File: src/rtl/calc_entry_fsm_if.sv
// Keypad-side and arithmetic-unit-side signals of the operand-entry controller.
// The master modport is the environment; the slave modport is calc_entry_fsm.
interface calc_entry_fsm_if #(
  parameter int unsigned NDIGITS = 4
);
  localparam int unsigned W = 4 * NDIGITS;

  logic         key_valid;
  logic [3:0]   key;
  logic         keytype;
  logic         result_valid;
  logic [W-1:0] result_bcd;
  logic [W-1:0] operand_a;
  logic [W-1:0] operand_b;
  logic [1:0]   op;
  logic         calc_start;
  logic [W-1:0] display_bcd;
  logic [1:0]   state_dbg;

  modport master (
    output key_valid, key, keytype, result_valid, result_bcd,
    input  operand_a, operand_b, op, calc_start, display_bcd, state_dbg
  );

  modport slave (
    input  key_valid, key, keytype, result_valid, result_bcd,
    output operand_a, operand_b, op, calc_start, display_bcd, state_dbg
  );
endinterface

File: src/rtl/calc_entry_fsm.sv
// Operand-entry controller: builds BCD operand A, operator and operand B from
// keypad strobes, starts the arithmetic unit and latches its result for display.
module calc_entry_fsm #(
  parameter int unsigned NDIGITS = 4
) (
  input  logic           clock,
  input  logic           reset,
  calc_entry_fsm_if.slave bus
);
  localparam int unsigned W  = 4 * NDIGITS;
  localparam int unsigned CW = $clog2(NDIGITS + 1);

  typedef enum logic [1:0] {
    ENTER_A  = 2'b00,
    ENTER_B  = 2'b01,
    WAIT_RES = 2'b10,
    SHOW     = 2'b11
  } state_t;

  state_t          state_q, state_d;
  logic [W-1:0]    a_q, a_d;
  logic [W-1:0]    b_q, b_d;
  logic [W-1:0]    res_q, res_d;
  logic [1:0]      op_q, op_d;
  logic [CW-1:0]   cnt_a_q, cnt_a_d;
  logic [CW-1:0]   cnt_b_q, cnt_b_d;
  logic            start_q, start_d;

  logic            is_digit, is_sym, is_op, is_eq, is_clr;
  logic [W-1:0]    digit_ext;
  logic [1:0]      key_op;

  // Keys whose keytype disagrees with the code range are treated as no key.
  always_comb begin
    is_digit  = bus.key_valid &&  bus.keytype && (bus.key <= 4'd9);
    is_sym    = bus.key_valid && !bus.keytype && (bus.key >= 4'hA);
    is_op     = is_sym && (bus.key <= 4'hD);
    is_eq     = is_sym && (bus.key == 4'hE);
    is_clr    = is_sym && (bus.key == 4'hF);
    digit_ext = W'(bus.key);
    key_op    = 2'(bus.key - 4'hA);
  end

  always_ff @(posedge clock) begin
    if (reset) begin
      state_q <= ENTER_A;
      a_q     <= '0;
      b_q     <= '0;
      res_q   <= '0;
      op_q    <= '0;
      cnt_a_q <= '0;
      cnt_b_q <= '0;
      start_q <= 1'b0;
    end else begin
      state_q <= state_d;
      a_q     <= a_d;
      b_q     <= b_d;
      res_q   <= res_d;
      op_q    <= op_d;
      cnt_a_q <= cnt_a_d;
      cnt_b_q <= cnt_b_d;
      start_q <= start_d;
    end
  end

  always_comb begin
    state_d = state_q;
    a_d     = a_q;
    b_d     = b_q;
    res_d   = res_q;
    op_d    = op_q;
    cnt_a_d = cnt_a_q;
    cnt_b_d = cnt_b_q;
    start_d = 1'b0;

    // Clear wins over everything, including a result arriving the same cycle.
    if (is_clr) begin
      state_d = ENTER_A;
      a_d     = '0;
      b_d     = '0;
      res_d   = '0;
      op_d    = '0;
      cnt_a_d = '0;
      cnt_b_d = '0;
    end else begin
      unique case (state_q)
        ENTER_A: begin
          if (is_digit) begin
            if (cnt_a_q != CW'(NDIGITS)) begin
              a_d     = (a_q << 4) | digit_ext;
              cnt_a_d = cnt_a_q + CW'(1);
            end
          end else if (is_op) begin
            op_d    = key_op;
            state_d = ENTER_B;
          end
        end
        ENTER_B: begin
          if (is_digit) begin
            if (cnt_b_q != CW'(NDIGITS)) begin
              b_d     = (b_q << 4) | digit_ext;
              cnt_b_d = cnt_b_q + CW'(1);
            end
          end else if (is_op) begin
            if (cnt_b_q == '0) op_d = key_op;
          end else if (is_eq) begin
            if (cnt_b_q != '0) begin
              start_d = 1'b1;
              state_d = WAIT_RES;
            end
          end
        end
        WAIT_RES: begin
          if (bus.result_valid) begin
            res_d   = bus.result_bcd;
            state_d = SHOW;
          end
        end
        SHOW: begin
          if (is_digit) begin
            a_d     = digit_ext;
            cnt_a_d = CW'(1);
            b_d     = '0;
            cnt_b_d = '0;
            state_d = ENTER_A;
          end else if (is_op) begin
            // Chain the previous result as a full-width operand A.
            a_d     = res_q;
            cnt_a_d = CW'(NDIGITS);
            b_d     = '0;
            cnt_b_d = '0;
            op_d    = key_op;
            state_d = ENTER_B;
          end
        end
        default: state_d = ENTER_A;
      endcase
    end
  end

  always_comb begin
    unique case (state_q)
      ENTER_A:  bus.display_bcd = a_q;
      ENTER_B:  bus.display_bcd = (cnt_b_q == '0) ? a_q : b_q;
      WAIT_RES: bus.display_bcd = b_q;
      SHOW:     bus.display_bcd = res_q;
      default:  bus.display_bcd = a_q;
    endcase
  end

  assign bus.operand_a  = a_q;
  assign bus.operand_b  = b_q;
  assign bus.op         = op_q;
  assign bus.calc_start = start_q;
  assign bus.state_dbg  = state_q;
endmodule

File: src/flat_wrapper.sv
// flat-port wrapper written by rule: the top's interface ports become plain ports
module calc_entry_fsm_flat 
#(
  parameter int unsigned NDIGITS = 4
)
  (clock, reset, bus_key_valid, bus_key, bus_keytype, bus_result_valid, bus_result_bcd, bus_operand_a, bus_operand_b, bus_op, bus_calc_start, bus_display_bcd, bus_state_dbg);
  calc_entry_fsm_if #(.NDIGITS(NDIGITS)) bus_i ();
  input  logic clock;
  input  logic reset;
  input wire logic [$bits(bus_i.key_valid)-1:0] bus_key_valid;
  input wire logic [$bits(bus_i.key)-1:0] bus_key;
  input wire logic [$bits(bus_i.keytype)-1:0] bus_keytype;
  input wire logic [$bits(bus_i.result_valid)-1:0] bus_result_valid;
  input wire logic [$bits(bus_i.result_bcd)-1:0] bus_result_bcd;
  output wire logic [$bits(bus_i.operand_a)-1:0] bus_operand_a;
  output wire logic [$bits(bus_i.operand_b)-1:0] bus_operand_b;
  output wire logic [$bits(bus_i.op)-1:0] bus_op;
  output wire logic [$bits(bus_i.calc_start)-1:0] bus_calc_start;
  output wire logic [$bits(bus_i.display_bcd)-1:0] bus_display_bcd;
  output wire logic [$bits(bus_i.state_dbg)-1:0] bus_state_dbg;
  assign bus_i.key_valid = bus_key_valid;
  assign bus_i.key = bus_key;
  assign bus_i.keytype = bus_keytype;
  assign bus_i.result_valid = bus_result_valid;
  assign bus_i.result_bcd = bus_result_bcd;
  assign bus_operand_a = bus_i.operand_a;
  assign bus_operand_b = bus_i.operand_b;
  assign bus_op = bus_i.op;
  assign bus_calc_start = bus_i.calc_start;
  assign bus_display_bcd = bus_i.display_bcd;
  assign bus_state_dbg = bus_i.state_dbg;
  calc_entry_fsm #(.NDIGITS(NDIGITS)) u_core (.clock(clock), .reset(reset), .bus(bus_i));
endmodule
File: config.mk
export PLATFORM = asap7
export DESIGN_NAME = calc_entry_fsm_flat
export DESIGN_NICKNAME = d
export VERILOG_FILES = /design/src/rtl/calc_entry_fsm_if.sv /design/src/rtl/calc_entry_fsm.sv /design/src/flat_wrapper.sv
export SDC_FILE = /design/constraint.sdc
export NUM_CORES = 1
export LEC_CHECK = 0
export BUFFER_PORTS_ARGS = -buffer_cell BUFx2_ASAP7_75t_R
export CORE_MARGIN = 2
export CORE_UTILIZATION = 40
export CORNER = WC
export CTS_CLUSTER_SIZE = 20
export DETAILED_ROUTE_END_ITERATION = 10
export SLEW_MARGIN = 20
export SYNTH_ARGS = -nofsm -noshare
export SYNTH_HDL_FRONTEND = slang
export SYNTH_SLANG_ARGS = --single-unit
File: constraint.sdc
# times in ps, capacitances in fF
create_clock -name clock -period 570 [get_ports clock]
set_clock_uncertainty 5 [all_clocks]
set_input_delay 114 -clock clock [delete_from_list [all_inputs] [get_ports clock]]
set_output_delay 114 -clock clock [all_outputs]
set_load 5 [all_outputs]
=== After elaboration in Yosys (flattened, before gate mapping) ===
Index checks and enable logic that the tools add are counted.

* Logic and storage cells: 100
* Register bits after elaboration: 59
* Input bits: 25

* Add/sub/neg operators: 3
* Reductions and logical operators: 22
* Equal/unequal tests: 22
* Magnitude comparators: 3
* Bitwise operators: 4
* Muxes and demuxes: 38

{| class="wikitable"
|+ Operators by type and width
! kind !! count
|-
| $mux W16 || 9
|-
| $pmux W16 S2 || 2
|-
| $pmux W16 S4 || 1
|-
| $or A16 B4 Y16 || 2
|-
| $mux W2 || 13
|-
| $mux W3 || 8
|-
| $ne A2 B1 Y1 const B || 9
|-
| $pmux W3 S2 || 2
|-
| $reduce_and A6 Y1 || 2
|-
| $ne A2 B2 Y1 const B || 5
|-
| $eq A4 B4 Y1 const B || 2
|-
| $le A4 B4 Y1 const B || 2
|-
| $pmux W2 S4 || 1
|-
| $reduce_and A4 Y1 || 2
|-
| $logic_and A1 B1 Y1 || 7
|-
| $add A3 B1 Y3 const B || 2
|-
| $ne A3 B3 Y1 const B || 2
|-
| $reduce_bool A2 Y1 || 3
|-
| $reduce_or A6 Y1 || 1
|-
| $eq A2 B2 Y1 const B || 2
|-
| $ge A4 B4 Y1 const B || 1
|-
| $pmux W2 S2 || 1
|-
| $reduce_or A2 Y1 || 2
|-
| $logic_not A3 Y1 || 1
|-
| other kinds (9) || 10
|}

=== Logic depth before layout (Yosys ltp) ===
Gate-level depths: netlist (run 1).

* Depth in word-level cells: 8
* Depth in mapped cells: 8
* Gate-level depth less buffers: 5

=== Least setup slack after synthesis (run 1) ===
No wires, ideal clock.

* Kind: register to output
* From: register u_core.cnt_b_q[0]
* To: output bus_display_bcd[0]
* Data required time: 451.0 ps
* Arrival: 383.1 ps
* Slack: 67.9 ps
* Cell stages (with the launch flop): 6
* Buffers on the path: 1
* Path through: DFFHQNx1 -> AND3x1 -> OAI21x1 -> NAND2x1 -> BUFx2 -> OAI21x1

* Longest elaborated chain between the ends: 3

{| class="wikitable"
|+ Ends and longest elaborated chain
! what !! RTL line !! source
|-
| start: declaration || calc_entry_fsm.sv:26 || <nowiki>logic [CW-1:0] cnt_b_q, cnt_b_d;</nowiki>
|-
| start signal: assignment || calc_entry_fsm.sv:61 || <nowiki>cnt_b_q <= cnt_b_d;</nowiki>
|-
| $logic_not A3 Y1 || calc_entry_fsm.sv:144 || <nowiki>ENTER_B: bus.display_bcd = (cnt_b_q == '0) ? a_q : b_q;</nowiki>
|-
| $mux W16 || calc_entry_fsm.sv:144 ||
|-
| $pmux W16 S4 || calc_entry_fsm.sv:142 || <nowiki>unique case (state_q)</nowiki>
|-
| end: declaration || flat_wrapper.sv:19 || <nowiki>output wire logic [$bits(bus_i.display_bcd)-1:0] bus_display_bcd;</nowiki>
|}

No other way between the ends.

=== Final worst setup path (run 1) ===
* From: register u_core.cnt_b_q[2]
* To: output bus_display_bcd[4]

The elaborated chain is that of the path after synthesis.

==> results of run 1 <==
worst paths after layout:
| kind | from | end | slack, ps | cells past startpoint |
|---|---|---|---|---|
| worst max-delay path | u_core.cnt_b_q[2]$_SDFFE_PP0P_ | bus_display_bcd[4] | 19 | 6 |
| worst min-delay path | bus_result_bcd[12] | u_core.res_q[12]$_SDFFE_PP0P_ | 65 | 2 |
| worst max register to register | u_core.bus.state_dbg[0]$_SDFFE_PP0P_ | u_core.bus.operand_b[7]$_SDFFE_PP0P_ | 93 | 6 |
| worst min register to register | u_core.bus.op[0]$_SDFFE_PP0P_ | u_core.bus.op[0]$_SDFFE_PP0P_ | 121 | 2 |
metal layers:
layer	vias to the layer above	global-route usage, %	share of wire, %
M1	1467	-	-
M2	2077	14.0	39
M3	188	12.2	46
M4	53	3.35	9.9
M5	0	2.19	4.1
M6	0	0	0
M7	-	0	0
placed cells by master, fill, tap and decap left out, drive strengths merged:
cell type    n
AO21         8
NAND2       25
OA21        37
OA22        16
NAND3        1
AND4         3
XOR2         1
AO221        1
AOI21        6
OR3         18
AND5         1
DFFHQN      59
OR2          1
AO32         3
AND3        20
OA211       41
AND2         6
OAI21       20
INV         54
OR4          4
OAI22       12
NOR2         8
BUF        108
metrics by stage:
stage	instance area (um^2)	utilization, %
6_report	56.5	47.0
5_1_grt	56.5	47.0
4_1_cts	56.0	46.7
3_5_place_dp	53.4	44.5
3_3_place_gp	53.4	44.5
2_1_floorplan	50.2	-
critical path: stages, from the launching register on:
cell	delay, ps
DFFHQNx1	95
AND3x1	57
OAI21x1	26
BUFx4f	49
OA22x2	51
OAI21x1	13
BUFx2	47
sequential cells by signal (all words and copies together), names as in the netlist:
| name | cells |
|---|---|
| u_core.bus.operand_b | 16 |
| u_core.cnt_a_q | 3 |
| u_core.bus.state_dbg | 2 |
| u_core.bus.op | 2 |
| u_core.cnt_b_q | 3 |
| u_core.bus.calc_start | 1 |
| u_core.bus.operand_a | 16 |
| u_core.res_q | 16 |
cell families after synthesis:
kind of cell | share of synthesized area, %
AO/OA/AOI/OAI | 33.6
buffers and inverters | 16.0
AND/OR/NAND/NOR | 15.9
flip-flops | 34.2
XOR/XNOR | 0.319
layout make-up:
type	instances	area, um^2	area share, %
Multi-Input combinational cell	232	25.1	44.5
Sequential cell	59	17.2	30.5
Timing Repair Buffer	95	7.29	12.9
Tap cell	80	2.33	4.13
Inverter	51	2.25	3.98
Clock buffer	13	2.03	3.59
Clock inverter	3	0.262	0.465
power groups by stage:
stage               sequential [mW]  clock, mW  combinational [mW]
global route                 0.0989      0.100              0.0226
finish                       0.0989     0.0960              0.0215
detailed placement            0.103          0              0.0215
CTS                          0.0989     0.0966              0.0216
global placement              0.103          0              0.0214
floorplan                     0.103          0              0.0179
timing repair:
| item | CTS | global route |
|---|---|---|
| pin swaps | 0 | 1 |
| gates resized for setup | 2 | 7 |
| endpoints found under the hold margin | 0 | 0 |
| setup buffers | 3 | 4 |
| endpoints found under the setup margin | 16 | 16 |
| hold buffers | 0 | 0 |
==> results by group, run 1 <==
Run status
  – Status: completed

Timing
  – Final hold vios: 0
  – Max-slew violations: 0
  – Worst-Margin Slew: 149 ps
  – Fmax: 1810 MHz
  – Fin Hold WS: 64.8 ps
  – Period minus WS final: 551 ps
  – Final WS setup: 19.0 ps
  – Endpoints failing setup: 0
  – Relative slew slack: 53.5%
  – Unrepaired setup endpoints after global routing: false
  – Fin crit share: 96.7%
  – Setup TNS: 0 ps

Worst setup path
  – CP Data Arrival Time: 432 ps
  – Max Fanout on Critical Path: 17
  – Critical path launch point type: flop
  – CP Class: reg -> out
  – Worst Path Required: 451 ps
  – Worst setup EP type: primary output

GRT
  – Vias in the first global route: 3475
  – GRT Overall Usage: 6.47%
  – Pin count of the biggest net entering global routing: 44
  – First-pass GRT wire length: 1890 um
  – Grt ovf: 0

Clocking
  – Worst-Skew Late Latency: 90 ps
  – Clock tree sinks: 59
  – Clk Tree Root Cell: BUFx4
  – H-tree depth: 3
  – Clock-pin slew on the worst setup and hold paths: 35 ps
  – CTS Buffer Depth: 2
  – CTS tree: done
  – CTS Buf Count: 9

Finish
  – Fraction of layout cells with a size suffix above 1: 47.7%
  – Non-filler instance count after layout: 533
  – Antenna Cells: 0
  – Nets: 473
  – Area Overhead vs Synth: 12.4%
  – Layout fillers: 668

Synth
  – Top cells by area, synth: DFFHQNx1, OA211x2, OA21x2
  – Post-synth top cells: DFFHQNx1, INVx1, BUFx2, OA211x2, OA21x2
  – Syn Area/Cell: 0.123 um^2
  – Yosys warnings: 1
  – Sequential-to-total area share from yosys stat: 34.2%
  – Cells after Synth: 408
  – Distinct cells, synth: 30
  – Mapped Area: 50.2 um^2
  – Largest area contributor in the netlist: DFFHQNx1
  – Top cell type's share of synthesized area: 34.2%
  – Register bit total from synthesis: 59
  – Ys async rst share: 0%
  – Syn nets: 433
  – Most frequent cell after synthesis: DFFHQNx1
  – Synth Flop Type: DFFHQNx1

Floorplan
  – Top Ports: 78
  – DIE AREA: 231 um^2
  – Die width: 15.2 um
  – Die Span Y: 15.2 um
  – Row cnt: 40
  – Initial core utilization: 41.8%
  – Core area: 120 um^2

Route
  – WL M2: 496 um
  – DR vias/cell: 7.10
  – M4 Routed Length: 124 um
  – Initial DRT Pass Iterations: 4
  – WL M3: 584 um
  – Mean routed wirelength per cell: 2.36 um
  – Iter 0 DRT Violations: 94
  – Via total after detailed routing: 3785
  – Final wirelength: 1260 um
  – Residual DRC count: 0
  – Antenna Violating Nets Remaining: 0

Placed design
  – Placed cells: 510
  – Final weighted congestion in routability-driven placement: 0.571
  – Dpl ws: 75.3 ps
  – Post-DP HPWL: 932 um
  – # port buffers: 77

Power and ir drop
  – Clk network pwr share: 44.3%
  – Power Dens Cells: 3830 nW/um^2
  – Switching Power: 53.0 uW
  – Static leakage: 850 nW
  – Peak supply drop: 2.31 mV
  – Register share of total power: 45.7%
  – Int Pwr: 163 uW
  – Comb power frac: 10.0%
  – Power, Total: 216 uW
  – Switch share: 24.5%

Worst hold path
  – Class of the worst hold path: in -> reg

Run
  – MaxCap Viol Count: 0
Note: power is estimated with default switching activity, not from simulation.
==> run 2: changes to the inputs <==
- CORE_UTILIZATION: 40 -> 56
- PLACE_DENSITY: default -> 0.84
==> results by group, run 2 (synthesized netlist as in run 1, its figures left out) <==
Worst setup path
  – FF-to-FF Start: u_core.bus.state_dbg[0]$_SDFFE_PP0P_
  – Worst setup EP type: primary output
  – CP Data Arrival Time: 432 ps
  – CP Class: reg -> out
  – Worst Path Required: 451 ps
  – Max Fanout on Critical Path: 17
  – CP startpoint: u_core.bus.state_dbg[1]$_SDFFE_PP0P_
  – Critical path launch point type: flop
  – Reg2reg setup slack: 50 ps

Run status
  – Status: completed

Timing
  – Unrepaired setup endpoints after global routing: false
  – Relative slew slack: 34.6%
  – Period minus WS final: 551 ps
  – Fin crit share: 96.6%
  – Fmax: 1820 MHz
  – Max-slew violations: 0
  – Endpoints failing setup: 0
  – Setup TNS: 0 ps
  – Worst-Margin Slew: 209 ps
  – Fin Hold WS: 54.7 ps
  – Final hold vios: 0
  – Final WS setup: 19.3 ps

Floorplan
  – Die Span Y: 13.5 um
  – Die width: 13.5 um
  – Initial core utilization: 58.2%
  – Row cnt: 34
  – Top Ports: 78
  – DIE AREA: 181 um^2
  – Core area: 86.3 um^2

Placed design
  – Post-DP HPWL: 858 um
  – # port buffers: 77
  – Final weighted congestion in routability-driven placement: 0.584
  – Area after DPL: 52.9 um^2
  – Dpl ws: 76.1 ps

Finish
  – Nets: 473
  – Multi-input combinational cell area: 25.0 um^2
  – Design area: 54.8 um^2
  – Commonest non-fill, non-tap cells in the layout: BUFx2, DFFHQNx1, INVx1
  – Sequential cell area: 17.2 um^2
  – Commonest non-fill, non-tap cell in the layout: BUFx2
  – Fraction of layout cells with a size suffix above 1: 47.9%
  – Layout fillers: 481
  – Area Overhead vs Synth: 9.14%
  – Antenna Cells: 0

Clocking
  – Clk Tree Root Cell: BUFx2
  – Clock tree sinks: 59
  – CTS tree: done
  – # hold bufs at CTS: 0
  – CTS Buf Count: 9
  – Clock-pin slew on the worst setup and hold paths: 51 ps
  – Worst-Skew Late Latency: 95 ps
  – H-tree depth: 3
  – CTS Buffer Depth: 2

GRT
  – GRT Overall Usage: 7.73%
  – Pin count of the biggest net entering global routing: 40
  – Grt ovf: 0
  – Vias in the first global route: 3510
  – First-pass GRT wire length: 1810 um

Route
  – Initial DRT Pass Iterations: 4
  – Mean routed wirelength per cell: 2.25 um
  – Antenna Violating Nets Remaining: 0
  – Final wirelength: 1170 um
  – Iter 0 DRT Violations: 163
  – Via total after detailed routing: 3863
  – DR vias/cell: 7.41
  – Residual DRC count: 0

Worst hold path
  – Class of the worst hold path: in -> reg
  – Hold Crit Start: bus_result_bcd[9]

Power and ir drop
  – Power Dens Cells: 3270 nW/um^2
  – Power, Total: 179 uW
  – Peak supply drop: 1.61 mV
  – Static leakage: 812 nW

Run
  – MaxCap Viol Count: 0
==> run 2: critical path: stages, from the launching register on <==
cell and delay, ps:
DFFHQNx2 102, BUFx2 47, OAI21x1 20, BUFx4f 50, OA22x2 48, OAI21x1 17
BUFx2 47
==> run 2: path summary, 6_finish.rpt <==
check,end,cells past startpoint
worst min-delay path,u_core.res_q[9]$_SDFFE_PP0P_,2
worst max-delay path,bus_display_bcd[13],6
worst min register to register,u_core.bus.op[1]$_SDFFE_PP0P_,2
worst max register to register,u_core.bus.operand_b[4]$_SDFFE_PP0P_,7
==> run 2: stage by stage <==
stage	cells	util (%)
after detailed placement	498	61.3
after floorplan	408	-
after global routing	521	63.6
after global placement	498	61.3
final	521	63.6
after CTS	520	63.4
==> run 2: final cells by class <==
cell class,count,share of cell area (%)
Multi-Input combinational cell,232,45.6
Clock buffer,13,1.97
Tap cell,68,3.62
Timing Repair Buffer,95,12.8
Sequential cell,59,31.4
Inverter,51,4.09
Clock inverter,3,0.452
==> run 2: per-layer routing <==
layer	up-vias	GRT usage [%]	wire length, um
M1	1467	-	-
M2	2022	16.6	411
M3	304	14.0	523
M4	64	3.98	163
M5	4	3.49	67
M6	2	0	1
M7	-	0.254	4
==> run 2: timing repair <==
action                                  CTS  global route
setup buffers                             6             1
resized for setup                         3             2
endpoints found under the setup margin   16            16
==> run 2: where the power goes <==
group,switching [mW],internal (mW),total [mW]
clock,0.0362,0.0232,0.0594
combinational,0.0128,0.00802,0.0215
sequential,0.000956,0.0973,0.0984
==> run 3: changes to the inputs <==
- CTS_BUF_LIST: default -> BUFx16f_ASAP7_75t_R
==> results by group, run 3 (synthesized netlist as in run 1, its figures left out) <==
Timing
  – Fmax: 1800 MHz
  – Final hold vios: 0
  – Relative slew slack: 35.3%
  – Unrepaired setup endpoints after global routing: false
  – Period minus WS final: 554 ps
  – Fin crit share: 97.2%
  – Endpoints failing setup: 0
  – Max-slew violations: 0
  – Worst-Margin Slew: 207 ps
  – Setup TNS: 0 ps

Clocking
  – Worst-Skew Late Latency: 65 ps
  – Clock-pin slew on the worst setup and hold paths: 14 ps
  – H-tree depth: 3
  – Clock tree sinks: 59
  – # hold bufs at CTS: 0
  – Clk Tree Root Cell: BUFx16f
  – CTS Buf Count: 9
  – CTS Buffer Depth: 2
  – Setup Fix Bufs, Post-CTS: 0
  – CTS tree: done

Worst setup path
  – CP Class: reg -> out
  – Critical path launch point type: flop
  – Max Fanout on Critical Path: 19
  – Worst setup EP type: primary output
  – Worst Path Required: 451 ps
  – CP Data Arrival Time: 435 ps

GRT
  – Vias in the first global route: 3491
  – Pin count of the biggest net entering global routing: 40
  – GRT Overall Usage: 7.82%
  – First-pass GRT wire length: 1820 um
  – M2 Usage GRT: 17.1%
  – GR Util M4: 4.37%
  – M3 Track Usage GR: 13.7%
  – Grt ovf: 0
  – GR peak layer: M2

Power and ir drop
  – Switching Power: 59.7 uW
  – Switch share: 23.4%
  – Clk network pwr share: 52.3%
  – Comb power frac: 8.3%
  – Register share of total power: 39.3%
  – Static leakage: 851 nW
  – Peak supply drop: 2.23 mV
  – Power Dens Cells: 4540 nW/um^2
  – Int Pwr: 195 uW
  – Power, Total: 255 uW

Route
  – Final wirelength: 1170 um
  – Via total after detailed routing: 3818
  – Antenna Violating Nets Remaining: 0
  – Mean routed wirelength per cell: 2.27 um
  – Initial DRT Pass Iterations: 4
  – Iter 0 DRT Violations: 123
  – Residual DRC count: 0
  – DR vias/cell: 7.43

Placed design
  – Area after DPL: 52.9 um^2
  – Final weighted congestion in routability-driven placement: 0.584
  – Post-DP HPWL: 858 um
  – # port buffers: 77

Floorplan
  – Top Ports: 78
  – DIE AREA: 181 um^2
  – Die Span Y: 13.5 um
  – Die width: 13.5 um
  – Core area: 86.3 um^2
  – Row cnt: 34
  – Initial core utilization: 58.2%

Run status
  – Status: completed

Finish
  – Nets: 466
  – Fraction of layout cells with a size suffix above 1: 46.9%
  – Commonest non-fill, non-tap cell in the layout: BUFx2
  – Design area: 56.3 um^2
  – Layout fillers: 467
  – Antenna Cells: 0
  – Area Overhead vs Synth: 12.1%
  – Commonest non-fill, non-tap cells in the layout: BUFx2, DFFHQNx1, INVx1

Worst hold path
  – Class of the worst hold path: in -> reg

Run
  – MaxCap Viol Count: 0
-- run 3: worst paths after layout --
check	startpoint	endpoint	slack (ps)	cells after the start
worst min-delay path	bus_result_bcd[9]	u_core.res_q[9]$_SDFFE_PP0P_	97	2
worst min register to register	u_core.bus.op[1]$_SDFFE_PP0P_	u_core.bus.op[1]$_SDFFE_PP0P_	120	2
worst max-delay path	u_core.bus.state_dbg[1]$_SDFFE_PP0P_	bus_display_bcd[13]	16	5
worst max register to register	u_core.bus.state_dbg[0]$_SDFFE_PP0P_	u_core.bus.operand_b[13]$_SDFFE_PP0P_	82	5
-- run 3: layer usage --
layer,vias up,wire [um]
M6,0,0
M2,2021,419
M4,59,161
M5,0,66
M3,285,520
M7,-,0
M1,1453,-
-- run 3: power groups by stage --
stage	clock (mW)	sequential (mW)	combinational, mW
finish	0.134	0.100	0.0213
global route	0.138	0.100	0.0221
CTS	0.134	0.100	0.0212
detailed placement	0	0.103	0.0211
global placement	0	0.103	0.0210
floorplan	0	0.103	0.0179
-- run 3: area by class of cell --
class | instances | area, um^2 | area share, %
sequential | 59 | 17.2 | 30.6
timing repair buffer | 88 | 6.49 | 11.5
clock inverter | 7 | 0.467 | 0.829
multi-input combinational | 232 | 25.0 | 44.4
inverter | 51 | 2.25 | 3.99
clock buffer | 9 | 2.89 | 5.13
tap | 68 | 1.98 | 3.52
-- run 3: critical path, stage by stage (launching register included) --
cell      delay [ps]
DFFHQNx2         120
OR2x2             62
BUFx2             65
OA22x2            58
OAI21x1           14
BUFx2             48
-- run 3: what timing repair did --
item,CTS,global route
hold endpoints to repair,0,0
resized for setup,0,3
setup endpoints to repair,0,16
-- run 3: through the flow --
step / std cells / setup slack, ps / util [%] / hold slack, ps
2_1_floorplan: 408 / 67.9 / - / 116
3_3_place_gp: 498 / 80.5 / 61.3 / 120
3_5_place_dp: 498 / 76.1 / 61.3 / 120
4_1_cts: 514 / 4.41 / 65.2 / 95.2
5_1_grt: 514 / 0.0225 / 65.3 / 92.5
6_report: 514 / 15.8 / 65.3 / 96.8
